--- src/rtl/intc_if.sv ---
// rtl/intc_if.sv - I/O-event, register-window and core handshake bundle for intc
interface intc_if;
  logic        interrupt;
  logic [4:0]  interrupt_id;
  logic        wEn;
  logic [31:0] addr;
  logic [31:0] dataIn;
  logic [31:0] dataOut;
  logic        irq_req;
  logic [4:0]  irq_cause;
  logic        irq_ack;
  logic        irq_done;

  // Driver side: I/O block strobes, core register accesses and trap handshake
  modport master (
    output interrupt, interrupt_id, wEn, addr, dataIn, irq_ack, irq_done,
    input  dataOut, irq_req, irq_cause
  );

  // Controller side
  modport slave (
    input  interrupt, interrupt_id, wEn, addr, dataIn, irq_ack, irq_done,
    output dataOut, irq_req, irq_cause
  );
endinterface

--- src/rtl/intc.sv ---
// rtl/intc.sv - interrupt controller: pending/mask latch, priority pick, req/ack handshake; nesting via INTC_NESTING_EN
module intc #(
  parameter int NUM_SRC     = 17,
  parameter int STACK_DEPTH = 4
) (
  input  logic  clk,
  input  logic  reset,
  intc_if.slave bus
);

  typedef enum logic [1:0] {S_IDLE, S_REQ, S_SERVICE} state_t;

  localparam logic [4:0] MAX_ID    = 5'(NUM_SRC - 1);
  localparam logic [2:0] DEPTH_CAP = 3'(STACK_DEPTH);

  state_t             r_state;
  state_t             w_state_nxt;
  logic [NUM_SRC-1:0] r_pend;
  logic [NUM_SRC-1:0] r_mask;
  logic [NUM_SRC-1:0] w_active;
  logic [NUM_SRC-1:0] w_set;
  logic [NUM_SRC-1:0] w_clr;
  logic               r_err;
  logic [2:0]         r_depth;
  logic [4:0]         r_cause;
  logic [4:0]         w_win;
  logic [4:0]         w_top_id;
  logic               w_any;
  logic               w_preempt;
  logic               w_load;
  logic               w_push;
  logic               w_pop;
  logic               w_wr_pend;
  logic               w_wr_mask;
  logic               w_wr_stat;
  logic               w_bad_id;
  logic               w_unused_bits;

  assign w_wr_pend = bus.wEn && (bus.addr[3:2] == 2'd0);
  assign w_wr_mask = bus.wEn && (bus.addr[3:2] == 2'd1);
  assign w_wr_stat = bus.wEn && (bus.addr[3:2] == 2'd2);
  assign w_bad_id  = bus.interrupt && (bus.interrupt_id > MAX_ID);
  assign w_active  = r_pend & r_mask;
  assign w_any     = |w_active;

  // Winner: lowest nonzero id among enabled pending bits; id 0 only when alone
  always_comb begin
    w_win = 5'd0;
    for (int i = NUM_SRC - 1; i >= 1; i--) begin
      if (w_active[i]) w_win = 5'(i);
    end
  end

`ifdef INTC_NESTING_EN
  // Smaller rank means more urgent; id 0 sits below every other id
  function automatic logic [4:0] rank(input logic [4:0] id);
    return (id == 5'd0) ? 5'(NUM_SRC) : id;
  endfunction

  // In-service ids packed as a shift stack, top of stack in the low 5 bits
  logic [5*STACK_DEPTH-1:0] r_stack;

  assign w_top_id  = (r_depth == 3'd0) ? 5'd0 : r_stack[4:0];
  assign w_preempt = w_any && (rank(w_win) < rank(w_top_id)) && (r_depth < DEPTH_CAP);

  // Push the acknowledged cause, pop back to the interrupted handler on return
  always_ff @(posedge clk) begin
    if (reset) begin
      r_stack <= '0;
    end else if (w_push) begin
      r_stack <= {r_stack[5*STACK_DEPTH-6:0], r_cause};
    end else if (w_pop) begin
      r_stack <= {5'd0, r_stack[5*STACK_DEPTH-1:5]};
    end
  end

  assign w_unused_bits = ^{bus.addr[31:4], bus.addr[1:0], bus.dataIn[31:NUM_SRC]};
`else
  // Without nesting only one handler can be active, so one id register suffices
  logic [4:0] r_is_id;

  assign w_top_id  = (r_depth == 3'd0) ? 5'd0 : r_is_id;
  assign w_preempt = 1'b0;

  // Capture the acknowledged cause; forget it when the handler returns
  always_ff @(posedge clk) begin
    if (reset) begin
      r_is_id <= 5'd0;
    end else if (w_push) begin
      r_is_id <= r_cause;
    end else if (w_pop) begin
      r_is_id <= 5'd0;
    end
  end

  assign w_unused_bits = ^{bus.addr[31:4], bus.addr[1:0], bus.dataIn[31:NUM_SRC], DEPTH_CAP};
`endif

  // State register
  always_ff @(posedge clk) begin
    if (reset) r_state <= S_IDLE;
    else       r_state <= w_state_nxt;
  end

  // Next state and handshake strobes; a return beats a preemption in the same cycle
  always_comb begin
    w_state_nxt = r_state;
    w_load      = 1'b0;
    w_push      = 1'b0;
    w_pop       = 1'b0;
    case (r_state)
      S_IDLE: begin
        if (w_any) begin
          w_load      = 1'b1;
          w_state_nxt = S_REQ;
        end
      end
      S_REQ: begin
        if (bus.irq_ack) begin
          w_push      = 1'b1;
          w_state_nxt = S_SERVICE;
        end
      end
      S_SERVICE: begin
        if (bus.irq_done && (r_depth != 3'd0)) begin
          w_pop = 1'b1;
          if (r_depth == 3'd1) w_state_nxt = S_IDLE;
        end else if (w_preempt) begin
          w_load      = 1'b1;
          w_state_nxt = S_REQ;
        end
      end
      default: w_state_nxt = S_IDLE;
    endcase
  end

  // Per-bit set/clear terms for the pending register
  always_comb begin
    w_set = '0;
    w_clr = '0;
    for (int i = 0; i < NUM_SRC; i++) begin
      w_set[i] = bus.interrupt && (bus.interrupt_id == 5'(i));
      w_clr[i] = (w_wr_pend && bus.dataIn[i]) || (w_push && (r_cause == 5'(i)));
    end
  end

  // Pending, mask, error and depth registers; a new event outranks any clear
  always_ff @(posedge clk) begin
    if (reset) begin
      r_pend  <= '0;
      r_mask  <= '1;
      r_err   <= 1'b0;
      r_depth <= 3'd0;
    end else begin
      r_pend <= (r_pend & ~w_clr) | w_set;
      if (w_wr_mask) r_mask <= bus.dataIn[NUM_SRC-1:0];
      if (w_bad_id)       r_err <= 1'b1;
      else if (w_wr_stat) r_err <= 1'b0;
      if (w_push)     r_depth <= r_depth + 3'd1;
      else if (w_pop) r_depth <= r_depth - 3'd1;
    end
  end

  // Requested cause, frozen for as long as the request is held
  always_ff @(posedge clk) begin
    if (reset)       r_cause <= 5'd0;
    else if (w_load) r_cause <= w_win;
  end

  assign bus.irq_req   = (r_state == S_REQ);
  assign bus.irq_cause = r_cause;

  // Register window read mux
  always_comb begin
    bus.dataOut = 32'd0;
    case (bus.addr[3:2])
      2'd0:    bus.dataOut = 32'(r_pend);
      2'd1:    bus.dataOut = 32'(r_mask);
      2'd2:    bus.dataOut = {23'd0, r_err, r_depth, w_top_id};
      default: bus.dataOut = 32'd0;
    endcase
  end

endmodule

--- src/flat_wrapper.sv ---
// flat-port wrapper written by rule: the top's interface ports become plain ports
module intc_flat 
#(
  parameter int NUM_SRC     = 17,
  parameter int STACK_DEPTH = 4
)
  (clk, reset, bus_interrupt, bus_interrupt_id, bus_wEn, bus_addr, bus_dataIn, bus_irq_ack, bus_irq_done, bus_dataOut, bus_irq_req, bus_irq_cause);
  intc_if bus_i ();
  input  logic clk;
  input  logic reset;
  input wire logic [$bits(bus_i.interrupt)-1:0] bus_interrupt;
  input wire logic [$bits(bus_i.interrupt_id)-1:0] bus_interrupt_id;
  input wire logic [$bits(bus_i.wEn)-1:0] bus_wEn;
  input wire logic [$bits(bus_i.addr)-1:0] bus_addr;
  input wire logic [$bits(bus_i.dataIn)-1:0] bus_dataIn;
  input wire logic [$bits(bus_i.irq_ack)-1:0] bus_irq_ack;
  input wire logic [$bits(bus_i.irq_done)-1:0] bus_irq_done;
  output wire logic [$bits(bus_i.dataOut)-1:0] bus_dataOut;
  output wire logic [$bits(bus_i.irq_req)-1:0] bus_irq_req;
  output wire logic [$bits(bus_i.irq_cause)-1:0] bus_irq_cause;
  assign bus_i.interrupt = bus_interrupt;
  assign bus_i.interrupt_id = bus_interrupt_id;
  assign bus_i.wEn = bus_wEn;
  assign bus_i.addr = bus_addr;
  assign bus_i.dataIn = bus_dataIn;
  assign bus_i.irq_ack = bus_irq_ack;
  assign bus_i.irq_done = bus_irq_done;
  assign bus_dataOut = bus_i.dataOut;
  assign bus_irq_req = bus_i.irq_req;
  assign bus_irq_cause = bus_i.irq_cause;
  intc #(.NUM_SRC(NUM_SRC), .STACK_DEPTH(STACK_DEPTH)) u_core (.clk(clk), .reset(reset), .bus(bus_i));
endmodule
--- config.mk ---
export PLATFORM = asap7
export DESIGN_NAME = intc_flat
export DESIGN_NICKNAME = d
export VERILOG_FILES = /design/src/rtl/intc_if.sv /design/src/rtl/intc.sv /design/src/flat_wrapper.sv
export SDC_FILE = /design/constraint.sdc
export NUM_CORES = 1
export LEC_CHECK = 0
export BUFFER_PORTS_ARGS = -buffer_cell BUFx2_ASAP7_75t_R
export CAP_MARGIN = 5
export CORE_MARGIN = 2
export CORE_UTILIZATION = 50
export CORNER = WC
export CTS_CLUSTER_SIZE = 8
export DETAILED_ROUTE_END_ITERATION = 16
export MAX_ROUTING_LAYER = M5
export PLACE_DENSITY = 0.75
export REMOVE_ABC_BUFFERS = 1
export SLEW_MARGIN = 30
export SYNTH_ARGS = -nofsm -noshare
export SYNTH_HDL_FRONTEND = slang
export SYNTH_SLANG_ARGS = --single-unit
--- constraint.sdc ---
# times in ps, capacitances in fF
create_clock -name clk -period 460 [get_ports clk]
set_input_delay 46 -clock clk [delete_from_list [all_inputs] [get_ports clk]]
set_output_delay 46 -clock clk [all_outputs]
set_load 10 [all_outputs]
* Yosys cells after proc, flatten, opt, wreduce, memory -nomap -nowiden
Index checks and enable logic that the tools add are counted.
** Operators by class
- $add $sub $neg :: 2
- Multipliers :: 0
- Div/mod/pow operators :: 0
- $lt $le $gt $ge :: 1
- Equality and inequality tests :: 41
- Shift operators :: 0
- Muxes and demuxes :: 35
- Bitwise operators :: 4
- Reduce and logical (&&, ||, !) cells :: 83
** Operator list (number)
- two-way mux 5 bit :: 19
- equality test 5 x 4 -> 1 bit, second input constant :: 16
- logical AND 1 bit :: 56
- one-hot mux 17 bit (3 select lines) :: 1
- equality test 5 x 3 -> 1 bit, second input constant :: 8
- AND 17 bit :: 2
- equality test 5 x 2 -> 1 bit, second input constant :: 4
- logical OR 1 bit :: 17
- inverter 17 bit :: 1
- OR 17 bit :: 1
- OR reduction 17 bit :: 1
- equality test 5 x 1 -> 1 bit, second input constant :: 2
- equality test 5 bit, second input constant :: 2
- zero test 5 bit :: 2
- two-way mux 1 bit :: 8
- two-way mux 2 bit :: 4
- two-way mux 3 bit :: 2
- != test 2 x 1 -> 1 bit, second input constant :: 3
- one-hot mux 2 bit (3 select lines) :: 1
- > comparator 5 bit, second input constant :: 1
- equality test 2 x 1 -> 1 bit, second input constant :: 2
- equality test 2 bit, second input constant :: 2
- zero test 2 bit :: 2
- AND reduction 4 bit :: 1
- other kinds (7) :: 8
** Word-level totals
- Register bits :: 50
- Latch bits :: 0
- Memory bits (writable) :: 0
- Bits in read-only memories :: 0
- Input bits :: 75
- Output and inout bits :: 38
- Logic and storage cells :: 173
- Memories kept :: 0

* Logic depth before layout (Yosys ltp)
Gate-level depths: netlist (run 1).
- Word-level depth :: 17
- Depth in mapped cells :: 7
- Mapped depth without buffers :: 5

* Worst setup path before layout (run 1)
Ideal clock, no wire load.
- Path type :: input-to-output
- From :: in bus_addr[2]
- To :: out bus_dataOut[0]
- Data arrival time :: 359.5 ps
- Data required time :: 414.0 ps
- Path slack :: 54.5 ps
- Cell stages on the path :: 7
- Path buffers :: 3
- Cells stage by stage :: BUFx3 INVx1 BUFx2 NAND2x1 AO21x1 BUFx2 OAI22x1
** Between the ends
- Cells in the longest elaborated chain, start to end :: 2
** RTL lines
- start, declared :: line flat_wrapper.sv:14 : input wire logic [$bits(bus_i.addr)-1:0] bus_addr;
- equality test 2 bit, or another cell as far along :: line intc.sv:176 : case (bus.addr[3:2])
- one-hot mux 17 bit (3 select lines) * :: line intc.sv:176
- end, declared :: line flat_wrapper.sv:18 : output wire logic [$bits(bus_i.dataOut)-1:0] bus_dataOut;
Every way passes the cells marked *; elsewhere a longest branch is shown, timed or not.

* Worst setup path after layout (run 1)
- From :: reg u_core.r_depth[2]
- To :: out bus_dataOut[4]
** Between the ends
- Cells in the longest elaborated chain, start to end :: 3
** RTL lines
- start, declared :: line intc.sv:24 : logic [2:0] r_depth;
- start signal, assigned :: line intc.sv:159 : if (w_push) r_depth <= r_depth + 3'd1;
- start signal, assigned :: line intc.sv:160 : else if (w_pop) r_depth <= r_depth - 3'd1;
- zero test 3 bit :: line intc.sv:82 : assign w_top_id = (r_depth == 3'd0) ? 5'd0 : r_is_id;
- two-way mux 5 bit :: line intc.sv:82
- one-hot mux 17 bit (3 select lines) :: line intc.sv:176
No other way between the ends.

==> results_dict.tcl, run 1 <==
set metrics [dict create \
    fin_crit_ps 433 \
    drv_cap 0 \
    drive_above_1_share_pct 36.5 \
    path_clk_slew_ps 67 \
    layout_common_cells "BUFx2, DFFHQNx1, NAND2x1, INVx1, AO21x1" \
    drv_slew 0 \
    routabilityCongestion 0.664 \
    hold_class "primary input to register" \
    layout_commonest_cell "BUFx2" \
    hp-start "reset" \
    drtIter0Drc 111 \
    ir_drop_v 0.00143 \
    vias 3737 \
    numCtsBuffers 5 \
    worstPathCellList "AO21x1 -> OAI22x1 -> BUFx2" \
    critPathSlowestCell "DFFHQNx1" \
    diodes 0 \
    synth_seq_area_share_pct 31.2 \
    cp-end-kind "output pin" \
    p_leak_uw 0.671 \
    pwr-share-comb_pct 28.4 \
    post_cts_resized 0 \
    timing.rr.start "u_core.r_mask[12]" \
    dieArea_um2 187 \
    m3RoutedLength_um 502 \
    vias_per_cell 7.20 \
    rsz0062_at_grt "false" \
    cpPeakStageDelay_ps 121 \
    antenna_left 0 \
    power_density_mw_per_mm2 4270 \
    cts_max_level 2 \
    arrival_ps 387 \
    grt_util_all_layers_pct 9.03 \
    syn_to_final_growth_pct 12.5 \
    max_freq_mhz 2310 \
    path_class "register to output pin" \
    r2r-end "u_core.bus.irq_cause[1]" \
    clk_latency_ps 87 \
    yosysUniqueCellTypes 32 \
    grt_pass1_wl_um 1650 \
    hold_slack_ps 2.79 \
    dpl-instance-area_um2 50.4 \
    wl_m4_um 131 \
    fin_skew_ps 9.23 \
    rr_worst_depth 5 \
    min_to "u_core.r_pend[13]" \
    pin_count 113 \
    synth.cell_area_um2 46.8 \
    grt_pass1_vias 3329 \
    die_w_um 13.7 \
    fin_setup_tns_ps 0 \
    fill_cells 554 \
    cp.required_ps 414 \
    worst_pin_slew_ps 169 \
    whs_path_depth 2 \
    p_int_uw 148 \
    die_height_um 13.7 \
    coreArea_um2 90.8 \
    critPathTopFamily "flip-flops" \
    ys.warnings.count 1 \
    crit_buf_inv 1 \
    slew_headroom_pct 47.2 \
    p_switching_uw 76.1 \
    setup_viol 0 \
    route.detailed.drc 0 \
    routed_wl_um 1090 \
    cts_tree "done" \
    wl_m2_um 396 \
    start_util_pct 51.5 \
    finalNetCount 523 \
    p_clk_share_pct 22.9 \
    outcome "completed" \
    total_power_uw 224 \
    rows 35 \
    p_sw_share_pct 33.9 \
    portBuffers 52 \
    design_area_um2 52.6 \
    first_pass_iters 4 \
    cts.sinks 50 \
    wl_per_cell_um 2.09 \
    grt_overflow_total 0 \
    critPathMaxFanout 5 \
    pwr-share-seq_pct 48.7 \
    synth_cells 392 \
    clock_path_buffers 2 \
    critPathLaunchType "register" \
    hpwl_um 849 \
    cts_root_buf "BUFx2" \
    syn_area_per_cell_um2 0.119 \
    regToRegSetupSlack_ps 70 \
    grt_max_degree 35 \
    finalCritPeriodShare_pct 94.1 \
    synth-seq-cells 50 \
    hold_viol 0 \
    utilization_pct 57.9 \
]
==> cell type report <==
| type | count | area [µm²] | share of cell area (%) |
|---|---|---|---|
| Multi-Input combinational cell | 261 | 27.1 | 51.5 |
| Sequential cell | 50 | 14.6 | 27.7 |
| Clock buffer | 8 | 0.758 | 1.44 |
| Tap cell | 70 | 2.04 | 3.88 |
| Inverter | 34 | 1.50 | 2.86 |
| Timing Repair Buffer | 81 | 5.96 | 11.3 |
| Tie cell | 15 | 0.656 | 1.25 |
==> power by group through the flow <==
stage	sequential, µW	clock, µW	combinational, µW
global placement	114	0	60.9
CTS	109	51.9	62.0
finish	109	51.5	63.7
global route	110	54.7	66.1
floorplan	114	0	44.4
detailed placement	114	0	61.3
==> registers in the layout (all words and copies together), names as in the netlist <==
signal	flops
u_core.bus.irq_cause	5
u_core.r_is_id	5
u_core.r_state	2
u_core.r_err	1
u_core.r_pend	17
u_core.r_depth	3
u_core.r_mask	17
==> logic make-up after synthesis <==
kind of cell,Yosys count,synth area share (%)
xor+xnor,2,0.686
flops,50,31.2
other cells,1,0.0935
buf+inv,80,10.8
simple gates,138,26.4
compound gates,121,30.9
==> stage by stage <==
stage                     cells  setup slack [ps]
after floorplan             360              33.9
after global placement      492              55.1
after detailed placement    492              54.4
after CTS                   503              24.6
after global routing        519              11.4
final                       519              27.3
==> how the worst max path moves through the flow <==
stage               slack (ps)          endpoint  depth (start not counted)         startpoint
detailed placement          54    bus_dataOut[5]                          7        bus_addr[2]
global route                11    bus_dataOut[4]                          3  u_core.r_depth[2]
floorplan                   34  u_core.r_mask[0]                          4        bus_addr[2]
CTS                         25    bus_dataOut[4]                          3  u_core.r_depth[2]
finish                      27    bus_dataOut[4]                          3  u_core.r_depth[2]
global placement            55    bus_dataOut[5]                          7        bus_addr[2]
==> routing by layer <==
| metal | share of wire (%) | track usage [%] | vias up |
|---|---|---|---|
| M2 | 36 | 15.5 | 1971 |
| M7 | 0 | - | - |
| M3 | 46 | 13.2 | 274 |
| M6 | 0 | - | 0 |
| M5 | 5.2 | 2.74 | 0 |
| M4 | 12 | 2.37 | 44 |
| M1 | - | - | 1448 |
==> synth_stat cells, drive strengths merged <==
| master | n | share of area (%) |
|---|---|---|
| NOR2 | 15 | 2.8 |
| XNOR2 | 2 | 0.69 |
| AO221 | 19 | 5.9 |
| TIELO | 1 | 0.094 |
| OR4 | 4 | 0.87 |
| AO31 | 1 | 0.50 |
| AO21 | 29 | 5.4 |
| INV | 34 | 3.2 |
| OAI21 | 2 | 0.50 |
| OR3 | 12 | 2.2 |
| OAI22 | 10 | 3.1 |
| DFFHQN | 50 | 31 |
| OA211 | 12 | 3.0 |
| AO32 | 4 | 1.0 |
| OA22 | 7 | 2.2 |
| AOI21 | 22 | 5.5 |
| OA21 | 12 | 2.6 |
| OR2 | 18 | 3.4 |
| AND5 | 1 | 0.25 |
| AND4 | 5 | 1.2 |
| NAND2 | 48 | 9.0 |
| BUF | 46 | 7.6 |
| OA222 | 3 | 1.1 |
| AND3 | 17 | 3.2 |
| NAND3 | 1 | 0.34 |
| AND2 | 17 | 3.2 |
==> repair_timing <==
item	4_1_cts	5_1_grt
setup endpoints to repair	5	0
hold buffers	1	16
endpoints found under the hold margin	1	13
setup buffers	2	0
Note: power is estimated with default switching activity, not from simulation.
==> run 2, diff against run 1 <==
REMOVE_ABC_BUFFERS = unset   (was 1)
SKIP_LAST_GASP = 1   (was unset)
TNS_END_PERCENT = 10   (was unset)
==> run 2 against run 1 <==
  * Final cell count grew 0.77%
  * Routed wire length is 0.18% lower
  * Design area grew 1.2%
  * Via count shrank 1.2%
  * Combinational power increased by 0.9%
  * Setup slack worse by 7.9 ps
  * Flip-flop and latch count unchanged
  * Global-route usage hardly changed
  * Largest power group unchanged
==> results_dict.tcl, run 2 (same netlist as run 1, synthesis figures left out) <==
set metrics [dict create \
    coreArea_um2 90.8 \
    max_freq_mhz 2270 \
    grt_util_all_layers_pct 8.99 \
    fin_setup_tns_ps 0 \
    post_cts_resized 0 \
    start_util_pct 51.5 \
    syn_to_final_growth_pct 13.8 \
    cp.required_ps 414 \
    ir_drop_v 0.00157 \
    numCtsBuffers 5 \
    top_regs "u_core.r_mask x17, u_core.r_pend x17" \
    finalNetCount 527 \
    vias 3692 \
    worst_pin_slew_ps 153 \
    regToRegSetupSlack_ps 72 \
    drv_slew 0 \
    outcome "completed" \
    clk_latency_ps 89 \
    hpwl_um 854 \
    fin_crit_ps 441 \
    portBuffers 52 \
    hp-start "bus_interrupt" \
    r2r-end "u_core.bus.irq_cause[1]" \
    slew_headroom_pct 52.1 \
    grt_pass1_vias 3327 \
    finalCritPeriodShare_pct 95.8 \
    hold_class "primary input to register" \
    diodes 0 \
    dieArea_um2 187 \
    cts_tree "done" \
    rr_worst_depth 5 \
    routabilityCongestion 0.661 \
    first_pass_iters 5 \
    drive_above_1_share_pct 37.1 \
    path_clk_slew_ps 78 \
    cts.sinks 50 \
    setup_viol 0 \
    drtIter0Drc 107 \
    cts_max_level 2 \
    route.detailed.drc 0 \
    total_power_uw 228 \
    power_density_mw_per_mm2 4280 \
    clock_path_buffers 2 \
    wl_per_cell_um 2.07 \
    drv_cap 0 \
    routed_wl_um 1090 \
    path_class "register to output pin" \
    p_leak_uw 0.682 \
    die_w_um 13.7 \
    whs_path_depth 4 \
    layout_commonest_cell "BUFx2" \
    min_to "u_core.r_pend[0]" \
    cp-end-kind "output pin" \
    antenna_left 0 \
    die_height_um 13.7 \
    rsz0062_at_grt "false" \
    timing.rr.start "u_core.r_mask[13]" \
    fin_skew_ps 10.0 \
    grt_pass1_wl_um 1650 \
    cts_root_buf "BUFx2" \
    critPathMaxFanout 5 \
    grt_overflow_total 0 \
    pin_count 113 \
    arrival_ps 395 \
    grt_max_degree 43 \
    layout_common_cells "BUFx2, DFFHQNx1, NAND2x1, INVx1, AO21x1" \
    critPathLaunchType "register" \
    rows 35 \
    hold_viol 0 \
    vias_per_cell 7.06 \
]
run 2: timing repair:
item | CTS | global route
setup endpoints to repair | 5 | 0
hold buffers | 13 | 5
setup buffers | 2 | 0
hold endpoints to repair | 13 | 7
run 2: cell type report:
cell class | instances | area, µm²
tap | 70 | 2.04
inverter | 34 | 1.50
multi-input combinational | 261 | 27.1
sequential | 50 | 14.6
clock buffer | 6 | 0.569
timing repair buffer | 85 | 6.59
fill | 504 | 37.6
clock inverter | 2 | 0.190
tie | 15 | 0.656
run 2: metrics by stage:
stage               std cells  hold slack [ps]  cell area (µm²)  worst slack, ps  util, %
finish                    523             1.55             53.2             19.5     58.6
detailed placement        493             94.5             50.5             73.9     55.6
global placement          493             94.3             50.5             72.8     55.6
global route              523            0.435             53.2             2.35     58.6
floorplan                 406             63.4             47.4             54.5        -
CTS                       516            0.542             52.4             17.5     57.6
run 2: how the worst max path moves through the flow:
stage                      start           endpoint  slack (ps)
2_1_floorplan        bus_addr[2]     bus_dataOut[0]          55
3_3_place_gp         bus_addr[2]  u_core.r_mask[14]          73
3_5_place_dp         bus_addr[2]   u_core.r_mask[1]          74
4_1_cts        u_core.r_depth[2]     bus_dataOut[3]          18
5_1_grt        u_core.r_depth[0]     bus_dataOut[3]           2
6_report       u_core.r_depth[2]     bus_dataOut[3]          19
run 2: critical path: stages (launching register included):
cell	delay, ps
DFFHQNx1	125
AO21x1	79
OAI22x1	33
BUFx2	67
run 2: report_power, final:
part / total (µW) / internal [µW] / switching (µW)
logic: 64.3 / 22.6 / 41.2
clock network: 53.6 / 18.3 / 35.3
registers: 110 / 106 / 3.96
run 2: metal layers:
metal  track usage [%]  vias to the layer above  routed length (µm)
M1                   -                     1456                   -
M7                   -                        -                   0
M5                2.38                        0                  52
M3                13.0                      274                 479
M6                   -                        0                   0
M4                2.37                       42                 122
M2                15.9                     1920                 431
==> run 3, diff against run 2 <==
clock period = 425 ps   (was 460 ps; I/O delays follow)
==> run 3 against run 2 <==
  * Combinational power rose by 12%
  * Critical path depth grew 2
  * Setup slack lost 10 ps
  * Non-clock buffer count grew 22
==> results_dict.tcl, run 3 (same netlist as run 1, synthesis figures left out) <==
set metrics [dict create \
    path_class "register to output pin" \
    critPathLaunchType "register" \
    fin_ws_ps 9.41 \
    wl_per_cell_um 2.03 \
    antenna_left 0 \
    dpl-instance-area_um2 51.8 \
    ir_drop_v 0.00153 \
    die_height_um 13.7 \
    critPathMaxFanout 4 \
    cts_root_buf "BUFx2" \
    cp-end-kind "output pin" \
    grt_util_all_layers_pct 9.24 \
    portBuffers 52 \
    layout_common_cells "BUFx2, DFFHQNx1, NAND2x1, INVx1, AO21x1" \
    outcome "completed" \
    post-place-ws_ps 33.3 \
    rows 35 \
    slew_headroom_pct 50.3 \
    setup_viol 0 \
    wl_m4_um 125 \
    clk_latency_ps 91 \
    max_freq_mhz 2410 \
    drtIter0Drc 114 \
    drive_above_1_share_pct 40.2 \
    arrival_ps 373 \
    utilization_pct 60.3 \
    grt_pass1_vias 3471 \
    hpwl_um 901 \
    grt_overflow_total 0 \
    diodes 0 \
    vias_per_cell 6.95 \
    fin_setup_tns_ps 0 \
    cts.sinks 50 \
    pin_count 113 \
    wl_m2_um 436 \
    numCtsBuffers 5 \
    route.detailed.drc 0 \
    layoutNonFillerInstCount 545 \
    regToRegSetupSlack_ps 42 \
    first_pass_iters 4 \
    vias 3789 \
    m3RoutedLength_um 494 \
    layout_commonest_cell "BUFx2" \
    cts_tree "done" \
    worst_pin_slew_ps 159 \
    start_util_pct 51.5 \
    finalNetCount 549 \
    clock_path_buffers 2 \
    coreArea_um2 90.8 \
    grt_max_degree 43 \
    drv_cap 0 \
    routed_wl_um 1110 \
    dieArea_um2 187 \
    drv_slew 0 \
    fin_skew_ps 12.6 \
    hold_class "primary input to register" \
    die_w_um 13.7 \
    design_area_um2 54.8 \
    routabilityCongestion 0.667 \
    cp.required_ps 383 \
    rsz0062_at_grt "true" \
    hold_viol 0 \
    power_density_mw_per_mm2 4410 \
    cts_max_level 2 \
    finalCritPeriodShare_pct 97.8 \
    path_clk_slew_ps 71 \
    grt_pass1_wl_um 1710 \
    p_leak_uw 0.722 \
    fin_crit_ps 416 \
    syn_to_final_growth_pct 17.2 \
    dp_cells 510 \
    top_regs "u_core.r_mask x17, u_core.r_pend x17" \
]
[run 3: changes by cell type in the layout (fill, tap and decap cells not counted), sizes merged]
| cell | delta |
|---|---|
| BUF | +22 |
[run 3: worst paths after layout]
check | startpoint | endpoint | depth (start not counted)
max reg2reg | u_core.r_state[0] | u_core.r_pend[0] | 6
min | bus_interrupt_id[2] | u_core.r_pend[2] | 4
max | u_core.r_mask[2] | bus_dataOut[2] | 5
min reg2reg | u_core.r_is_id[2] | u_core.r_is_id[2] | 2
[run 3: timing repair]
| action | in CTS | in global routing |
|---|---|---|
| pin swaps | 0 | 0 |
| setup buffers | 3 | 4 |
| hold endpoints to repair | 14 | 4 |
| resized for setup | 2 | 8 |
| endpoints found under the setup margin | 6 | 8 |
| hold buffers | 15 | 4 |
[run 3: stage by stage]
step           total power [µW]  hold slack (ps)
2_1_floorplan               180             59.9
3_3_place_gp                190             91.4
3_5_place_dp                190             93.7
4_1_cts                     239           0.0935
5_1_grt                     249           0.0534
6_report                    242            0.426
[run 3: power by group]
| part | total [µW] | internal (µW) | switching, µW |
|---|---|---|---|
| clock | 51.8 | 14.2 | 37.5 |
| sequential | 118 | 114 | 3.29 |
| combinational | 72.1 | 25.7 | 45.8 |
[run 3: area by class of cell]
class	count	area (µm²)
multi-input cells	261	27.1
repair buffers	107	8.25
inverters	34	1.50
clock buffers	6	0.437
well taps	70	2.04
clock inverters	2	0.219
tie cells	15	0.656
flip-flops and latches	50	14.6
fillers	516	36.0
[run 3: routing by layer]
metal / part of all wire (%) / track usage (%)
M7: 0 / -
M4: 11 / 2.18
M5: 4.8 / 2.25
M2: 39 / 16.6
M6: 0 / -
M3: 45 / 13.5
[run 3: worst max-delay path, stage by stage (launching register included)]
cell and delay [ps]:
DFFHQNx1 94, BUFx2 44, AND2x2 34, AO21x1 37
OAI22x1 22, BUFx3 54
